`src/rtl/prio_encoder_rr_pkg.sv`:
```
// prio_encoder_rr_pkg: shared mode encoding and statistics counter width
package prio_encoder_rr_pkg;
  typedef enum logic {
    MODE_FIXED = 1'b0,
    MODE_RR    = 1'b1
  } mode_e;
  localparam int STATS_W = 16;
endpackage

```
`src/rtl/prio_encoder_rr_find_first.sv`:
```
// prio_find_first: first set bit at or above a base index, wrapping to the lowest set bit
module prio_find_first #(
  parameter int N = 8,
  localparam int IDX_W = $clog2(N)
) (
  input  logic [N-1:0]     i_vec,
  input  logic [IDX_W-1:0] i_base,
  output logic [IDX_W-1:0] o_idx,
  output logic [N-1:0]     o_onehot,
  output logic             o_found
);
  logic [IDX_W-1:0] w_hi_idx, w_lo_idx;
  logic             w_hi_found, w_lo_found;
  // Two-pass search: lowest set bit at/above base, and lowest set bit overall as the wrap fallback
  always_comb begin
    w_hi_idx   = '0;
    w_lo_idx   = '0;
    w_hi_found = 1'b0;
    w_lo_found = 1'b0;
    for (int i = N - 1; i >= 0; i--) begin
      if (i_vec[i]) begin
        w_lo_idx   = IDX_W'(i);
        w_lo_found = 1'b1;
      end
      if (i_vec[i] && i >= int'(i_base)) begin
        w_hi_idx   = IDX_W'(i);
        w_hi_found = 1'b1;
      end
    end
  end
  assign o_found  = w_lo_found;
  assign o_idx    = w_hi_found ? w_hi_idx : w_lo_idx;
  assign o_onehot = w_lo_found ? (N'(1) << o_idx) : '0;
endmodule

```
`src/rtl/prio_encoder_rr.sv`:
```
// prio_encoder_rr: fixed/round-robin priority encoder with valid/ready handshake; PRIO_ENCODER_RR_STATS_EN adds a grant counter
module prio_encoder_rr
  import prio_encoder_rr_pkg::*;
#(
  parameter int N = 8,
  localparam int IDX_W = $clog2(N)
) (
  input  logic               clk,
  input  logic               rst,
  input  logic               in_valid,
  output logic               in_ready,
  input  logic [N-1:0]       d,
  input  logic               mode,
  output logic               out_valid,
  input  logic               out_ready,
  output logic [IDX_W-1:0]   y,
  output logic [N-1:0]       grant,
  output logic               none,
`ifdef PRIO_ENCODER_RR_STATS_EN
  output logic               multi,
  output logic [STATS_W-1:0] grant_cnt,
  input  logic               cnt_clr
`else
  output logic               multi
`endif
);
  logic [IDX_W-1:0] r_ptr, r_y, w_idx, w_base;
  logic [N-1:0]     r_grant, w_onehot;
  logic             r_out_valid, r_none, r_multi;
  logic             w_found, w_accept, w_multi, w_rr;

  assign in_ready = !r_out_valid || out_ready;
  assign w_accept = in_valid && in_ready;
  assign w_rr     = mode == MODE_RR;
  assign w_base   = w_rr ? r_ptr : '0;
  assign w_multi  = |(d & (d - N'(1)));

  prio_find_first #(.N(N)) u_find (
    .i_vec    (d),
    .i_base   (w_base),
    .o_idx    (w_idx),
    .o_onehot (w_onehot),
    .o_found  (w_found)
  );

  // Single-entry output register: load on accept, drain on consumer handshake, advance RR pointer past a grant
  always_ff @(posedge clk) begin
    if (rst) begin
      r_out_valid <= 1'b0;
      r_y         <= '0;
      r_grant     <= '0;
      r_none      <= 1'b0;
      r_multi     <= 1'b0;
      r_ptr       <= '0;
    end else if (w_accept) begin
      r_out_valid <= 1'b1;
      r_y         <= w_idx;
      r_grant     <= w_onehot;
      r_none      <= !w_found;
      r_multi     <= w_multi;
      if (w_rr && w_found) r_ptr <= (w_idx == IDX_W'(N - 1)) ? '0 : w_idx + 1'b1;
    end else if (out_ready) begin
      r_out_valid <= 1'b0;
    end
  end

  assign out_valid = r_out_valid;
  assign y         = r_y;
  assign grant     = r_grant;
  assign none      = r_none;
  assign multi     = r_multi;

`ifdef PRIO_ENCODER_RR_STATS_EN
  logic [STATS_W-1:0] r_cnt;
  // Saturating count of nonzero accepts; clear wins over increment
  always_ff @(posedge clk) begin
    if (rst || cnt_clr) r_cnt <= '0;
    else if (w_accept && w_found && r_cnt != '1) r_cnt <= r_cnt + 1'b1;
  end
  assign grant_cnt = r_cnt;
`endif
endmodule

```
`config.mk`:
```
export PLATFORM = asap7
export DESIGN_NAME = prio_encoder_rr
export DESIGN_NICKNAME = d
export VERILOG_FILES = /design/src/rtl/prio_encoder_rr_pkg.sv /design/src/rtl/prio_encoder_rr_find_first.sv /design/src/rtl/prio_encoder_rr.sv
export SDC_FILE = /design/constraint.sdc
export NUM_CORES = 1
export LEC_CHECK = 0
export BUFFER_PORTS_ARGS = -buffer_cell BUFx2_ASAP7_75t_R
export CAP_MARGIN = 40
export CORE_ASPECT_RATIO = 0.75
export CORE_MARGIN = 1.2
export CORE_UTILIZATION = 59
export CORNER = BC
export DETAILED_ROUTE_END_ITERATION = 12
export GPL_TIMING_DRIVEN = 0
export PLACE_DENSITY_LB_ADDON = 0.25
export SLEW_MARGIN = 10
export SYNTH_ARGS = -nofsm -noshare
export SYNTH_HDL_FRONTEND = slang
export SYNTH_SLANG_ARGS = --single-unit
```
`constraint.sdc`:
```
# times in ps, capacitances in fF
create_clock -name clk -period 630 [get_ports clk]
set_clock_uncertainty 10 [all_clocks]
set_input_delay 126 -clock clk [delete_from_list [all_inputs] [get_ports clk]]
set_output_delay 126 -clock clk [all_outputs]
set_load 2 [all_outputs]
```
==> flow_metrics.py <==
metrics = {
    "power": {
        "comb_power_share": 0.336,
        "leakagePower_nw": 12.3,
        "power_frac_clock": 0.214,
        "power.total_mw": 0.0986,
        "intPower_mw": 0.0669,
        "ir_drop_v": 0.00129,
        "swShare": 0.321,
        "power_switching_mw": 0.0317,
        "powerDensity_nw_per_um2": 4820,
        "seq_power_share": 0.450,
    },
    "detailed_routing": {
        "num_vias": 1413,
        "routed.top_layer": "M5",
        "routedWlPerCell_um": 1.58,
        "wl_m4_um": 30,
        "drc": 0,
        "drtIter0Drc": 49,
        "drt_first_pass_iters": 4,
        "m2_length_um": 127,
        "viasPerCell": 6.83,
        "drtAntennaViolNets": 0,
        "wl_m3_um": 145,
        "wl_um": 327,
    },
    "place": {
        "port_buffers": 23,
        "dpl_cell_area_sq_um": 20.2,
        "dpl.hpwl_um": 262,
        "place_congestion": 0.499,
    },
    "cts": {
        "postCtsSetupRepairBufs": 0,
        "cts_made_buffers": 3,
        "cts_hold_buf": 0,
        "clk_path_buf_depth": 2,
        "cts_root_buffer": "BUFx2",
        "cts.sinks": 17,
        "htreeDepth": 1,
        "path_clk_slew_ps": 20,
        "ctsResizeCount": 0,
        "cts_tree": "done",
        "clk_latency_ps": 33,
    },
    "floorplan": {
        "core_sq_um": 26.8,
        "chipHeight_um": 7.12,
        "die_x_um": 8.70,
        "die-area_sq_um": 62.0,
        "start_util": 0.654,
        "fp-row-count": 16,
        "io_pins": 28,
    },
    "setup_path": {
        "crit_required_ps": 494,
        "crit_start": "out_ready",
        "cp-end-kind": "primary output",
        "crit_type": "in2out",
        "critPathArrivalTime_ps": 197,
        "crit_path_start_kind": "input pin",
        "r2r_start": "r_ptr[1]$_SDFFE_PP0P_",
        "worstPathMaxFanout": 10,
    },
    "synthesis": {
        "yosys.area.top_type_share": 0.282,
        "async_reset_ff_frac": 0,
        "syn_inst": 148,
        "netlist_top_cells_area": "DFFHQNx1 (28%), AO21x1 (7.5%), INVx1 (6.0%), AOI21x1 (5.3%), OA211x2 (5.3%)",
        "synth_ff_type": "DFFHQNx1",
        "synth_nets": 161,
        "synth_area_sq_um": 17.6,
        "syn_area_per_cell_sq_um": 0.119,
        "synth_top_area_cell": "DFFHQNx1",
        "ys_seq_area_frac": 0.282,
        "ys_ff_latch": 17,
        "synth_warnings": 1,
        "post_synth_num_cell_types": 31,
    },
    "sta": {
        "period_needed_ps": 333,
        "tightest_slew_ps": 60.2,
        "finalSetupViolCount": 0,
        "final.period_utilization": 0.528,
        "relSlewSlack": 0.812,
        "fmax_mhz": 3000,
        "tns_ps": 0,
        "slew_viol_final": 0,
        "rsz0062_at_grt": "false",
        "hold_violations": 0,
    },
    "layout": {
        "diodes": 0,
        "syn2layout_area_growth_pct": 16.5,
        "layout_common_cells": "BUFx2 (31), INVx1 (24), DFFHQNx1 (17)",
        "final_common_cell": "BUFx2",
        "fin_nets": 189,
        "final_core_util": 0.763,
        "final_area_sq_um": 20.5,
        "drive_above_1_share": 0.400,
    },
    "global_route": {
        "grt_usage": 0.0680,
        "overflow": 0,
        "grt_max_degree": 11,
        "grt_pass1_wl_um": 545,
        "grt_pass1_vias": 1310,
    },
    "flow_run": {
        "cap_violations": 0,
    },
    "hold_path": {
        "min_path_type": "reg2reg",
        "hold_start": "grant[1]$_SDFFE_PP0P_",
    },
    "status": {
        "outcome": "finished clean",
    },
}
-- registers in the layout, indices dropped and copies added (netlist names) --
name	cells
none	1
grant	8
out_valid	1
multi	1
y	3
r_ptr	3
-- layout make-up --
| class | instances | area (sq um) |
|---|---|---|
| inverters | 25 | 1.14 |
| multi-input cells | 97 | 10.6 |
| plain buffers | 9 | 0.904 |
| fillers | 153 | 6.37 |
| repair buffers | 23 | 1.68 |
| clock buffers | 4 | 0.292 |
| flip-flops and latches | 17 | 4.96 |
| well taps | 32 | 0.933 |
-- routing by layer --
layer  global-route usage  vias to the layer above
M1                      -                      570
M5                 0.0340                        0
M6                      0                        0
M3                  0.117                       80
M4                 0.0250                       22
M2                  0.157                      741
M7                      0                        -
-- power groups by stage --
stage	clock network (mW)	registers, mW	logic (mW)
after global placement	0	0.0459	0.0326
final	0.0211	0.0444	0.0331
after CTS	0.0215	0.0444	0.0331
after floorplan	0	0.0459	0.0265
after detailed placement	0	0.0460	0.0330
after global routing	0.0227	0.0445	0.0347
-- stage by stage --
step | hold WS (ps) | setup WS, ps | std cells
global placement | 35.1 | 298 | 203
global route | 38.4 | 295 | 207
finish | 36.1 | 297 | 207
detailed placement | 35.5 | 297 | 203
CTS | 36.0 | 297 | 207
floorplan | 34.2 | 326 | 148
-- cells by family after synthesis --
logic type | Yosys count | synth area share
AOI/OAI and AO/OA | 55 | 0.375
buffers and inverters | 34 | 0.116
xor gates and xnor gates | 1 | 0.00997
adders and majority gates | 2 | 0.0150
DFF | 17 | 0.282
and+or+nand+nor | 39 | 0.202
-- worst paths after layout --
kind	slack, ps	cells after the start	to
worst max-delay path	297	4	in_ready
worst min register to register	36	2	grant[1]$_SDFFE_PP0P_
worst min-delay path	36	2	grant[1]$_SDFFE_PP0P_
worst max register to register	399	9	grant[0]$_SDFFE_PP0P_
-- cell usage after synthesis, types with 2 or more instances --
cell      number
OA211x2        8
AND3x1         5
BUFx3          2
OAI21x1        5
AND4x1         2
OR4x1          2
NOR2x1         4
AO222x2        2
AOI21x1        8
AO21x1        15
AND2x2         6
NAND2x1        6
OR3x1          9
INVx1         24
BUFx2          4
BUFx6f         3
OR2x2          4
MAJx2          2
AO221x1        2
DFFHQNx1      17
OA31x2         2
OA21x2         7
-- critical path: stages --
cell	delay, ps
BUFx2	11
OR2x2	16
BUFx2	23
BUFx2	21
Power figures use the tool's default switching activity.
